===== src/rtl/i2c_arb_pkg.sv =====
// Shared types and constants for the I2C controller arbiter.
// Holds the FSM state encoding, the returned error codes and the watchdog sizing helper.
package i2c_arb_pkg;

    typedef enum logic [1:0] {
        ST_IDLE    = 2'd0,
        ST_WAIT    = 2'd1,
        ST_RELEASE = 2'd2
    } arb_state_t;

    localparam logic [1:0] ERR_OK      = 2'b00;
    localparam logic [1:0] ERR_NACK    = 2'b01;
    localparam logic [1:0] ERR_TIMEOUT = 2'b10;

    localparam int DEFAULT_TIMEOUT_CYCLES = 4096;

    // The watchdog only has to reach TIMEOUT_CYCLES-1, so $clog2 bits are enough.
    function automatic int wdog_width(input int timeout_cycles);
        return (timeout_cycles > 2) ? $clog2(timeout_cycles) : 1;
    endfunction

endpackage


===== src/rtl/i2c_rr_picker.sv =====
// Combinational round-robin picker.
// Grants the first pending request found scanning upward from last+1, wrapping at N_REQ.
module i2c_rr_picker #(
    parameter int N_REQ = 4
) (
    input  logic [N_REQ-1:0]         req,
    input  logic [$clog2(N_REQ)-1:0] last,
    output logic [N_REQ-1:0]         pick,
    output logic                     valid
);

    logic found;

    always_comb begin
        pick  = '0;
        found = 1'b0;
        for (int i = 1; i <= N_REQ; i++) begin
            for (int j = 0; j < N_REQ; j++) begin
                if (!found && req[j] && (j == (int'(last) + i) % N_REQ)) begin
                    pick[j] = 1'b1;
                    found   = 1'b1;
                end
            end
        end
    end

    assign valid = |req;

endmodule


===== src/rtl/i2c_arbiter.sv =====
// Round-robin arbiter and transaction sequencer in front of one shared I2C_Controller.
// Grants one requester, launches its transaction, waits for completion under a watchdog, returns done/err.
module i2c_arbiter
    import i2c_arb_pkg::*;
#(
    parameter int N_REQ          = 4,
    parameter int DATA_W         = 32,
    parameter int TIMEOUT_CYCLES = DEFAULT_TIMEOUT_CYCLES
) (
    input  logic                      clock,
    input  logic                      reset_n,
    input  logic [N_REQ-1:0]          req_valid,
    input  logic [N_REQ-1:0]          req_rw,
    input  logic [N_REQ*8-1:0]        req_addr,
    input  logic [N_REQ*DATA_W-1:0]   req_data,
    output logic [N_REQ-1:0]          req_grant,
    output logic [N_REQ-1:0]          req_done,
    output logic [N_REQ-1:0]          req_err,
    output logic [1:0]                err_code,
    output logic                      ctl_init,
    output logic                      ctl_rw,
    output logic [7:0]                ctl_address,
    output logic [DATA_W-1:0]         ctl_data,
    output logic                      ctl_abort,
    input  logic                      ctl_done,
    input  logic                      ctl_nack
);

    localparam int IDX_W = $clog2(N_REQ);
    localparam int WD_W  = wdog_width(TIMEOUT_CYCLES);
    localparam logic [WD_W-1:0] WD_LAST = WD_W'(TIMEOUT_CYCLES - 1);

    arb_state_t         state, state_next;
    logic [IDX_W-1:0]   last_q, last_d;
    logic [WD_W-1:0]    wdog_q, wdog_d;

    logic [N_REQ-1:0]   pick;
    logic               pick_valid;
    logic [IDX_W-1:0]   win_idx;
    logic               win_rw;
    logic [7:0]         win_addr;
    logic [DATA_W-1:0]  win_data;

    logic [N_REQ-1:0]   grant_d, done_d, err_d;
    logic [1:0]         err_code_d;
    logic               init_d, abort_d, rw_d;
    logic [7:0]         addr_d;
    logic [DATA_W-1:0]  data_d;

    i2c_rr_picker #(
        .N_REQ (N_REQ)
    ) u_picker (
        .req   (req_valid),
        .last  (last_q),
        .pick  (pick),
        .valid (pick_valid)
    );

    // The pick is one-hot, so at most one slice of the request fields is selected.
    always_comb begin
        win_idx  = '0;
        win_rw   = 1'b0;
        win_addr = '0;
        win_data = '0;
        for (int i = 0; i < N_REQ; i++) begin
            if (pick[i]) begin
                win_idx  = IDX_W'(i);
                win_rw   = req_rw[i];
                win_addr = req_addr[i*8 +: 8];
                win_data = req_data[i*DATA_W +: DATA_W];
            end
        end
    end

    always_comb begin
        state_next = state;
        last_d     = last_q;
        wdog_d     = wdog_q;
        grant_d    = req_grant;
        done_d     = '0;
        err_d      = '0;
        err_code_d = ERR_OK;
        init_d     = 1'b0;
        abort_d    = 1'b0;
        rw_d       = ctl_rw;
        addr_d     = ctl_address;
        data_d     = ctl_data;

        case (state)
            ST_IDLE: begin
                if (pick_valid) begin
                    state_next = ST_WAIT;
                    last_d     = win_idx;
                    wdog_d     = '0;
                    grant_d    = pick;
                    init_d     = 1'b1;
                    rw_d       = win_rw;
                    addr_d     = win_addr;
                    data_d     = win_data;
                end
            end
            ST_WAIT: begin
                wdog_d = wdog_q + 1'b1;
                // Completion takes priority over a watchdog expiring in the same cycle.
                if (ctl_done) begin
                    state_next = ST_RELEASE;
                    grant_d    = '0;
                    done_d     = req_grant;
                    err_d      = ctl_nack ? req_grant : '0;
                    err_code_d = ctl_nack ? ERR_NACK : ERR_OK;
                end else if (wdog_q == WD_LAST) begin
                    state_next = ST_RELEASE;
                    grant_d    = '0;
                    done_d     = req_grant;
                    err_d      = req_grant;
                    err_code_d = ERR_TIMEOUT;
                    abort_d    = 1'b1;
                end
            end
            ST_RELEASE: begin
                state_next = ST_IDLE;
            end
            default: begin
                state_next = ST_IDLE;
                grant_d    = '0;
            end
        endcase
    end

    always_ff @(posedge clock or negedge reset_n) begin
        if (!reset_n) begin
            state       <= ST_IDLE;
            last_q      <= IDX_W'(N_REQ - 1);
            wdog_q      <= '0;
            req_grant   <= '0;
            req_done    <= '0;
            req_err     <= '0;
            err_code    <= ERR_OK;
            ctl_init    <= 1'b0;
            ctl_abort   <= 1'b0;
            ctl_rw      <= 1'b0;
            ctl_address <= '0;
            ctl_data    <= '0;
        end else begin
            state       <= state_next;
            last_q      <= last_d;
            wdog_q      <= wdog_d;
            req_grant   <= grant_d;
            req_done    <= done_d;
            req_err     <= err_d;
            err_code    <= err_code_d;
            ctl_init    <= init_d;
            ctl_abort   <= abort_d;
            ctl_rw      <= rw_d;
            ctl_address <= addr_d;
            ctl_data    <= data_d;
        end
    end

endmodule


===== config.mk =====
export PLATFORM = ihp-sg13g2
export DESIGN_NAME = i2c_arbiter
export DESIGN_NICKNAME = d
export VERILOG_FILES = /design/src/rtl/i2c_arb_pkg.sv /design/src/rtl/i2c_rr_picker.sv /design/src/rtl/i2c_arbiter.sv
export SDC_FILE = /design/constraint.sdc
export NUM_CORES = 1
export LEC_CHECK = 0
export ABC_AREA = 1
export ABC_CLOCK_PERIOD_IN_PS = 1800
export BUFFER_PORTS_ARGS = -buffer_cell sg13g2_buf_2
export CAP_MARGIN = 10
export CORE_MARGIN = 20
export CORE_UTILIZATION = 51
export DETAILED_ROUTE_END_ITERATION = 7
export GPL_TIMING_DRIVEN = 0
export HOLD_SLACK_MARGIN = 0.05
export PLACE_DENSITY = 0.8
export SETUP_SLACK_MARGIN = 0.2
export SYNTH_ARGS = -nofsm -noshare
export SYNTH_HDL_FRONTEND = slang
export SYNTH_SLANG_ARGS = --single-unit

===== constraint.sdc =====
create_clock -name clock -period 1.8 [get_ports clock]
set_clock_uncertainty 0.05 [all_clocks]
set_input_delay 0.09 -clock clock [delete_from_list [all_inputs] [get_ports clock]]
set_output_delay 0.09 -clock clock [all_outputs]
set_load 0.005 [all_outputs]

==> flow_metrics.py, run 1 <==
metrics = {
    "logic_synthesis": {
        "netlist.area_leader.share_pct": 37.9,
        "ys_top_cells_by_area": "dfrbpq_1, nand2_2, nand2_1",
        "yosysSeqAreaShare_pct": 37.9,
        "synth_cells": 631,
        "synth_cell_types": 26,
        "ys_warn_count": 1,
        "synth_nets": 803,
        "syn_area_per_cell_um2": 14.8,
        "netlist_area_um2": 9310,
        "synth-seq-cells": 72,
        "yosys.area.top_type": "dfrbpq_1",
    },
    "drt": {
        "drt_iter0_drc": 778,
        "metal4RoutedLength_um": 6910,
        "drc": 0,
        "wl_metal3_um": 15600,
        "wl_per_cell_um": 35.9,
        "ant_nets": 0,
        "via_per_inst": 6.42,
        "wl_metal2_um": 18600,
        "wirelength_um": 41200,
        "via_count": 7369,
        "drtPass1Iterations": 5,
    },
    "critical_path": {
        "crit_type": "register to register",
        "reg2reg_from": "last_q[1]",
        "r2r_setup_slack_ns": -0.36,
        "path_cells": "buf_16 > inv_8 > nand3_1 > nand2_2 > nor2_2 > nand3_1 > buf_1 > buf_1 > buf_1 > buf_1 > buf_1 > buf_1 > buf_1 > o21ai_1 > a21oi_1 > nand2_2 > buf_8 > buf_16 > buf_16 > nand2_2 > nand2_2 > nor2_2 > nor2b_2",
        "cp-startpoint": "last_q[1]",
        "cpMaxStageDelayCell": "dfrbpq_2",
        "start_kind": "register",
        "ff2ff_path_depth": 23,
        "critPathMaxFanout": 8,
        "worst_ep_arrival_time_ns": 2.33,
        "worstReg2RegEnd": "ctl_data[7]",
        "cp_slowest_stage_delay_ns": 0.21,
        "endpoint": "ctl_data[7]",
        "cpMostUsedCell": "buf_1",
        "cp-end-kind": "register",
        "required_ns": 1.97,
    },
    "pwr": {
        "leakage_nw": 346,
        "irDropWorstVdd_mv": 11.9,
        "power_density_nw_per_um2": 745,
    },
    "timing": {
        "worstMarginPinSlew_ns": 0.281,
        "slew_headroom_pct": 88.8,
        "drv_fanout": 1,
        "post-route-min-period_ns": 2.16,
        "rsz0062_at_grt": "true",
        "slew_viol_final": 0,
        "final-hold-violation-count": 0,
        "worst_slack_ns": -0.364,
        "clock.fmax_ghz": 0.462,
        "fin_crit_sh_pct": 120,
        "setup_violations": 46,
    },
    "place": {
        "dp_hpwl_um": 20700,
        "globalplace.congestion": 0.623,
        "pre_cts_ws_ns": -0.256,
        "port_buffers": 228,
    },
    "final_layout": {
        "drive_gt1_share_pct": 48.2,
        "multi_input_area_um2": 4880,
        "area_delta_synth_final_pct": 73.4,
        "seq_area_um2": 3530,
        "fin_util_pct": 90.5,
        "num_antenna_cells": 0,
        "nets": 1314,
        "most-common-layout-cells": "buf_2, dlygate4sd3_1, nand2_2",
        "layout_commonest_cell": "buf_2",
        "fill_cells": 406,
    },
    "clocking": {
        "path_clk_slew_ns": 0.04,
        "clock_latency_ns": 0.34,
        "htreeDepth": 4,
        "cts_buffers": 17,
        "clockBufferDepth": 2,
        "cts_tree": "built",
        "cts-root-buf": "buf_4",
        "cts.sinks": 72,
    },
    "floorplan": {
        "dieWidth_um": 175,
        "dieArea_um2": 30700,
        "num_tap_cells": 0,
        "top_level_ports": 229,
        "coreArea_um2": 17800,
        "rows": 35,
        "initial_core_util_pct": 52.2,
        "fp.dieH_um": 175,
    },
    "status": {
        "failed_checks": "max-fanout violations, negative setup slack",
        "status": "complete, but fails checks",
    },
    "min_path": {
        "worst_hold_path_type": "input pin to asynchronous set/reset pin",
    },
    "global_route": {
        "grt_usage_pct": 16.1,
        "grt-ovfl-total": 0,
        "grt_max_degree": 17,
        "grt_antenna_before_repair": 1,
        "grt_pass1_wl_um": 54200,
        "grt_pass1_vias": 6768,
    },
    "flow_run": {
        "maxCapViolCount": 0,
    },
}
per-layer routing:
metal	part of all wire, %	GRT usage (%)	vias up
Metal5	0.24	0	-
Metal4	17	4.06	23
Metal3	38	21.1	837
Metal2	45	42.3	3443
Metal1	-	-	3066
per-stage QoR:
stage | cell area [um^2] | hold slack (ns) | setup TNS, ns | cells | total power [mW]
2_1_floorplan | 9310 | 0.0987 | 0 | 631 | 6.94
3_3_place_gp | 11400 | 0.201 | 0 | 859 | 8.11
3_5_place_dp | 11700 | 0.213 | -8.41 | 899 | 8.47
4_1_cts | 15700 | 0.176 | -2.89 | 1122 | 10.8
5_1_grt | 16100 | 0.161 | -19.09 | 1148 | 12.5
6_report | 16100 | 0.173 | -14.66 | 1148 | 12.0
area by class of cell:
cell class,instances,share of cell area [%]
sequential,72,21.9
clock buffer,17,2.43
clock inverter,8,0.270
timing repair buffer,492,38.5
inverter,32,1.24
multi-input combinational,493,30.2
buffer,34,5.43
state kept, by name, indices dropped and copies added (netlist names):
name / count
ctl_rw: 1
ctl_address: 8
wdog_q: 12
req_done: 4
req_grant: 4
req_err: 4
err_code: 1
last_q: 2
ctl_init: 1
state: 2
ctl_abort: 1
ctl_data: 32
worst max-delay path: cells and delay by family, from the launching register on:
family / cells / cell delay [ns]
buffers and inverters: 12 / 0.86
AND/OR/NAND/NOR: 9 / 0.61
flip-flops: 1 / 0.21
AO/OA/AOI/OAI: 2 / 0.32
Yosys cell counts:
library cell / count
a21o_1: 2
a21oi_1: 12
a221oi_1: 2
and2_1: 1
and3_1: 3
and3_2: 1
buf_1: 13
buf_16: 14
buf_4: 3
buf_8: 4
dfrbpq_1: 72
inv_1: 29
inv_2: 2
inv_4: 1
nand2_1: 111
nand2_2: 122
nand2b_1: 42
nand3_1: 56
nand4_1: 2
nor2_1: 23
nor2_2: 43
nor2b_1: 4
nor2b_2: 38
nor3_1: 14
nor3_2: 4
o21ai_1: 13
cells by family (layout without fill, tap and decap cells):
logic type | Yosys count | in the layout | synth area share [%]
buffers and inverters | 66 | 583 | 11.3
AOI/OAI and AO/OA | 29 | 29 | 3.02
and+or+nand+nor | 464 | 464 | 47.8
DFF | 72 | 72 | 37.9
repair_timing:
| action | CTS | global route |
|---|---|---|
| gates resized for setup | 72 | 48 |
| pin swaps | 16 | 40 |
| setup buffers | 31 | 26 |
| setup endpoints to repair | 47 | 52 |
| hold endpoints to repair | 54 | 0 |
| hold buffers | 167 | 0 |
how the worst min path moves through the flow:
stage | endpoint | slack, ns | depth (start not counted)
floorplan | ctl_abort | 0.1 | 1
global placement | ctl_abort | 0.20 | 2
detailed placement | ctl_abort | 0.21 | 2
CTS | ctl_data[28] | 0.18 | 2
global route | ctl_data[17] | 0.16 | 2
finish | ctl_data[10] | 0.17 | 2
power by group:
part	internal, mW	switching (mW)
Sequential	3.05	0.255
Clock	0.684	0.494
Combinational	3.98	3.56
Note: power is estimated with default switching activity, not from simulation.
==> run 2, diff against run 1 <==
--- a/config.mk
+++ b/config.mk
@@ -9,13 +9,13 @@
 export ABC_CLOCK_PERIOD_IN_PS = 1800
 export BUFFER_PORTS_ARGS = -buffer_cell sg13g2_buf_2
 export CAP_MARGIN = 10
-export CORE_MARGIN = 20
 export CORE_UTILIZATION = 51
 export DETAILED_ROUTE_END_ITERATION = 7
 export GPL_TIMING_DRIVEN = 0
 export HOLD_SLACK_MARGIN = 0.05
 export PLACE_DENSITY = 0.8
 export SETUP_SLACK_MARGIN = 0.2
+export SKIP_CTS_REPAIR_TIMING = 1
 export SYNTH_ARGS = -nofsm -noshare
 export SYNTH_HDL_FRONTEND = slang
 export SYNTH_SLANG_ARGS = --single-unit
==> run 2 against run 1 <==
The flow finishes with violations (negative hold slack, max-fanout violations, negative setup slack). Sequential power about the same. Setup slack gained 0.14 ns. First-iteration DRC count decreased by 17%. Largest power group unchanged.
==> flow_metrics.py, run 2 (same netlist as run 1, synthesis figures left out) <==
metrics = {
    "pwr": {
        "power_mw": 11.5,
        "p_sw_share_pct": 35.5,
        "p_comb_share_pct": 61.0,
        "pwr-share-clk_pct": 10.3,
        "power.switching_mw": 4.08,
        "p_int_mw": 7.42,
        "seq_power_share_pct": 28.7,
        "irDropWorstVdd_mv": 14.2,
        "leakage_nw": 343,
        "power_density_nw_per_um2": 728,
    },
    "min_path": {
        "worst_hold_path_type": "input pin to register",
        "min_path_cells": 5,
    },
    "drt": {
        "via_per_inst": 6.20,
        "drtPass1Iterations": 5,
        "via_count": 7014,
        "drt_iter0_drc": 643,
        "wl_metal2_um": 19400,
        "wl_metal3_um": 13100,
        "wirelength_um": 38300,
        "metal4RoutedLength_um": 5810,
        "drc": 0,
        "ant_nets": 0,
        "wl_per_cell_um": 33.9,
    },
    "global_route": {
        "grt_usage_pct": 11.4,
        "use_metal2_pct": 29.4,
        "grt-ovfl-total": 0,
        "grt_antenna_before_repair": 0,
        "grtUsagemetal4_pct": 0.741,
        "grt_max_degree": 17,
        "grt-busiest-layer": "Metal2",
        "grt_pass1_wl_um": 36600,
        "metal3_usage_pct": 16.9,
        "grt_pass1_vias": 5192,
    },
    "timing": {
        "post-route-min-period_ns": 2.02,
        "slew_viol_final": 0,
        "final-hold-violation-count": 1,
        "slew_headroom_pct": 88.1,
        "setup_violations": 45,
        "rsz0062_at_grt": "true",
        "whs_ns": -0.0257,
        "worst_slack_ns": -0.223,
        "clock.fmax_ghz": 0.494,
        "fin_crit_sh_pct": 112,
        "drv_fanout": 1,
        "worstMarginPinSlew_ns": 0.299,
    },
    "final_layout": {
        "nets": 1297,
        "most-common-layout-cells": "buf_2, dlygate4sd3_1, nand2_2",
        "area_delta_synth_final_pct": 69.6,
        "num_antenna_cells": 0,
        "largest_register_ffs": 32,
        "fin_util_pct": 88.8,
        "largestRegisters": "ctl_data x32, wdog_q x12, ctl_address x8",
        "layout_commonest_cell": "buf_2",
        "top_register": "ctl_data",
        "drive_gt1_share_pct": 47.7,
    },
    "critical_path": {
        "path_depth": 18,
        "ff2ff_path_depth": 18,
        "worst_ep_arrival_time_ns": 2.19,
        "path_cells": "buf_16 > inv_8 > nand3_1 > nand2_2 > nor2_2 > nand3_1 > nor3_2 > nand3_1 > nor3_2 > nand3_1 > nand2_2 > buf_16 > buf_16 > buf_1 > nand2_2 > nand2_2 > nor2_2 > nor2b_2",
        "cp_slowest_stage_delay_ns": 0.20,
        "crit_family": "simple AND/OR/NAND/NOR gates",
        "cp_num_buf_inv": 5,
        "critPathMaxFanout": 8,
        "required_ns": 1.97,
        "start_kind": "register",
        "cp-end-kind": "register",
        "cpMaxStageDelayCell": "dfrbpq_2",
        "crit_type": "register to register",
    },
    "clocking": {
        "cts.sinks": 72,
        "clockBufferDepth": 2,
        "path_clk_slew_ns": 0.04,
        "cts_tree": "built",
        "clock_latency_ns": 0.34,
        "htreeDepth": 4,
        "cts-root-buf": "buf_4",
        "cts_buffers": 17,
    },
    "floorplan": {
        "rows": 35,
        "dieArea_um2": 28900,
        "initial_core_util_pct": 52.4,
        "fp.dieH_um": 170,
        "dieWidth_um": 170,
        "coreArea_um2": 17800,
        "num_tap_cells": 0,
        "top_level_ports": 229,
    },
    "status": {
        "status": "complete, but fails checks",
        "failed_checks": "negative hold slack, max-fanout violations, negative setup slack",
    },
    "place": {
        "dp_hpwl_um": 20700,
        "globalplace.congestion": 0.621,
        "port_buffers": 228,
    },
    "flow_run": {
        "maxCapViolCount": 0,
    },
}
==> run 2: final cells by class <==
type,instances,area (um^2)
Sequential cell,72,3530
Buffer,34,898
Fill cell,481,1990
Timing Repair Buffer,475,5850
Clock buffer,17,392
Multi-Input combinational cell,493,4870
Clock inverter,8,43.5
Inverter,32,200
==> run 2: worst min-delay path: stages <==
cell,delay (ns)
buf_2,0.06
nand2_2,0.03
nand2_2,0.05
nor2_2,0.06
nor2b_2,0.03
==> run 2: path summary, 6_finish.rpt <==
| check | startpoint | to | slack, ns |
|---|---|---|---|
| max | last_q[1] | ctl_data[23] | -0.22 |
| min | req_data[127] | ctl_data[31] | -0.03 |
| max reg2reg | last_q[1] | ctl_data[23] | -0.22 |
| min reg2reg | wdog_q[8] | wdog_q[8] | 0.24 |
| max in group asynchronous | reset_n | req_grant[0] | 0.34 |
| min in group asynchronous | reset_n | ctl_data[9] | 0.43 |
==> run 2: per-layer routing <==
metal / vias up / part of all wire, %
Metal1: 3028 / -
Metal2: 3311 / 51
Metal3: 665 / 34
Metal4: 10 / 15
Metal5: - / 0.21
==> run 2: power by group through the flow <==
stage / clock (mW) / sequential (mW) / combinational [mW]
after detailed placement: 0 / 3.26 / 5.23
after floorplan: 0 / 3.23 / 3.71
final: 1.19 / 3.30 / 7.01
after global routing: 1.26 / 3.33 / 7.39
after global placement: 0 / 3.24 / 4.86
after CTS: 1.17 / 3.24 / 5.25
==> run 2: per-stage QoR <==
| stage | instance area, um^2 | cells | hold slack (ns) | TNS, ns | setup slack [ns] |
|---|---|---|---|---|---|
| after detailed placement | 11700 | 900 | 0.208 | -7.80 | -0.244 |
| after CTS | 12100 | 925 | -0.145 | -8.92 | -0.270 |
| after global routing | 15800 | 1131 | -0.0346 | -10.17 | -0.294 |
| final | 15800 | 1131 | -0.0257 | -6.29 | -0.223 |
| after floorplan | 9310 | 631 | 0.0987 | 0 | 0.269 |
| after global placement | 11400 | 859 | 0.201 | 0 | 0.142 |
==> run 3, diff against run 2 <==
--- a/config.mk
+++ b/config.mk
@@ -6,14 +6,14 @@
 export NUM_CORES = 1
 export LEC_CHECK = 0
 export ABC_AREA = 1
-export ABC_CLOCK_PERIOD_IN_PS = 1800
+export ABC_CLOCK_PERIOD_IN_PS = 1700
 export BUFFER_PORTS_ARGS = -buffer_cell sg13g2_buf_2
 export CAP_MARGIN = 10
-export CORE_UTILIZATION = 51
+export CORE_UTILIZATION = 46
 export DETAILED_ROUTE_END_ITERATION = 7
 export GPL_TIMING_DRIVEN = 0
 export HOLD_SLACK_MARGIN = 0.05
-export PLACE_DENSITY = 0.8
+export PLACE_DENSITY = 0.76
 export SETUP_SLACK_MARGIN = 0.2
 export SKIP_CTS_REPAIR_TIMING = 1
 export SYNTH_ARGS = -nofsm -noshare
==> constraint.sdc (replaced) <==
create_clock -name clock -period 1.7 [get_ports clock]
set_clock_uncertainty 0.05 [all_clocks]
set_input_delay 0.085 -clock clock [delete_from_list [all_inputs] [get_ports clock]]
set_output_delay 0.085 -clock clock [all_outputs]
set_load 0.005 [all_outputs]
==> run 3 against run 2 <==
The flow finishes with violations (max-fanout violations, negative setup slack). Sequential share of layout area fell by 0.22 points. Clock-buffer cell count stayed put. Clock power rose by 71%. Via count is 7.4% lower. Critical path type unchanged.
==> flow_metrics.py, run 3 (same netlist as run 1, synthesis figures left out) <==
metrics = {
    "clocking": {
        "htreeDepth": 4,
        "path_clk_slew_ns": 0.03,
        "cts_tree": "built",
        "cts.sinks": 72,
        "clockBufferDepth": 2,
        "cts-root-buf": "buf_8",
        "clock_latency_ns": 0.29,
        "cts_buffers": 17,
    },
    "pwr": {
        "power_density_nw_per_um2": 802,
        "leakage_nw": 457,
        "irDropWorstVdd_mv": 16.4,
        "power_mw": 12.8,
    },
    "min_path": {
        "min_path_cells": 5,
        "min-delay-start": "req_data[33]",
        "worst_hold_path_type": "input pin to register",
    },
    "critical_path": {
        "start_kind": "register",
        "r2r_setup_slack_ns": -0.34,
        "cp_num_buf_inv": 6,
        "crit_family": "simple AND/OR/NAND/NOR gates",
        "worst_ep_arrival_time_ns": 2.16,
        "ff2ff_path_depth": 17,
        "critPathMaxFanout": 8,
        "cp-startpoint": "last_q[1]",
        "reg2reg_from": "last_q[1]",
        "required_ns": 1.82,
        "path_depth": 17,
        "crit_type": "register to register",
        "cp_slowest_stage_delay_ns": 0.22,
        "cp-end-kind": "register",
        "cpMaxStageDelayCell": "nand4_1",
        "path_cells": "buf_16 > inv_8 > nand3_1 > nand2_2 > buf_1 > nor3_2 > nand4_1 > nor3_2 > nand4_1 > nand2_2 > buf_8 > buf_4 > buf_1 > nand2_1 > nand3_1 > nor2_2 > nor2b_2",
    },
    "floorplan": {
        "rows": 37,
        "coreArea_um2": 19800,
        "initial_core_util_pct": 47.0,
        "top_level_ports": 229,
        "num_tap_cells": 0,
        "fp.dieH_um": 177,
        "dieArea_um2": 31400,
        "dieWidth_um": 177,
    },
    "final_layout": {
        "layout_commonest_cell": "buf_2",
        "nets": 1282,
        "area_delta_synth_final_pct": 71.2,
        "fin_area_um2": 15900,
        "fin_util_pct": 80.5,
        "num_antenna_cells": 0,
        "largest_register_ffs": 32,
        "drive_gt1_share_pct": 48.0,
        "top_register": "ctl_data",
        "largestRegisters": "ctl_data x32, wdog_q x12, ctl_address x8",
        "most-common-layout-cells": "buf_2, dlygate4sd3_1, nand2_2",
    },
    "timing": {
        "setup_violations": 46,
        "clock.fmax_ghz": 0.491,
        "fin_crit_sh_pct": 120,
        "post-route-min-period_ns": 2.04,
        "rsz0062_at_grt": "true",
        "drv_fanout": 1,
        "final-hold-violation-count": 0,
        "worstMarginPinSlew_ns": 0.265,
        "worst_slack_ns": -0.337,
        "slew_headroom_pct": 89.4,
        "slew_viol_final": 0,
    },
    "drt": {
        "wl_per_cell_um": 30.2,
        "via_per_inst": 5.82,
        "drtPass1Iterations": 5,
        "via_count": 6494,
        "wirelength_um": 33700,
        "drt_iter0_drc": 641,
        "drc": 0,
        "ant_nets": 0,
    },
    "global_route": {
        "grt_pass1_vias": 5069,
        "grt_usage_pct": 9.96,
        "grt_pass1_wl_um": 35000,
        "grt_max_degree": 17,
        "grt-ovfl-total": 0,
        "grt_antenna_before_repair": 0,
    },
    "place": {
        "place_area_um2": 11700,
        "dp_hpwl_um": 19400,
        "globalplace.congestion": 0.613,
        "port_buffers": 228,
    },
    "flow_run": {
        "maxCapViolCount": 0,
    },
    "status": {
        "status": "complete, but fails checks",
        "failed_checks": "max-fanout violations, negative setup slack",
    },
}
## run 3: per-stage QoR
stage | hold WS, ns | std cells | setup TNS, ns | worst slack, ns
final | 0.0391 | 1116 | -9.92 | -0.337
after global routing | 0.0421 | 1116 | -14.59 | -0.392
after CTS | -0.104 | 924 | -14.37 | -0.364
after detailed placement | 0.196 | 899 | -13.06 | -0.339
after global placement | 0.197 | 859 | -0.684 | -0.0610
after floorplan | 0.0937 | 631 | 0 | 0.197
## run 3: worst min-delay path, cell delays in order
cell and delay, ns:
buf_2 0.05, nand2_1 0.05, nand3_1 0.05, nor2_2 0.05, nor2b_2 0.04
## run 3: per-layer routing
| metal | vias up | track usage, % | wire length [um] |
|---|---|---|---|
| Metal1 | 2994 | - | - |
| Metal2 | 3033 | 22.3 | 16600 |
| Metal3 | 452 | 17.9 | 13600 |
| Metal4 | 15 | 0 | 3440 |
| Metal5 | - | 0 | 77 |
## run 3: path summary, 6_finish.rpt
| check | end |
|---|---|
| setup / recovery | ctl_data[3] |
| hold reg to reg | wdog_q[4] |
| hold / removal | ctl_data[1] |
| max in group asynchronous | wdog_q[10] |
| setup reg to reg | ctl_data[3] |
| min in group asynchronous | ctl_data[3] |
## run 3: layout make-up
class                      instances  area [um^2]
inverter                          32          200
clock buffer                      17          749
fill                             680         3860
sequential                        72         3530
multi-input combinational        493         4850
timing repair buffer             460         5670
buffer                            34          898
clock inverter                     8         43.5
## run 3: power by group
part | switching [mW] | total (mW) | internal (mW)
clock | 0.619 | 2.04 | 1.42
combinational | 3.35 | 7.30 | 3.96
sequential | 0.213 | 3.45 | 3.23
total | 4.18 | 12.8 | 8.61
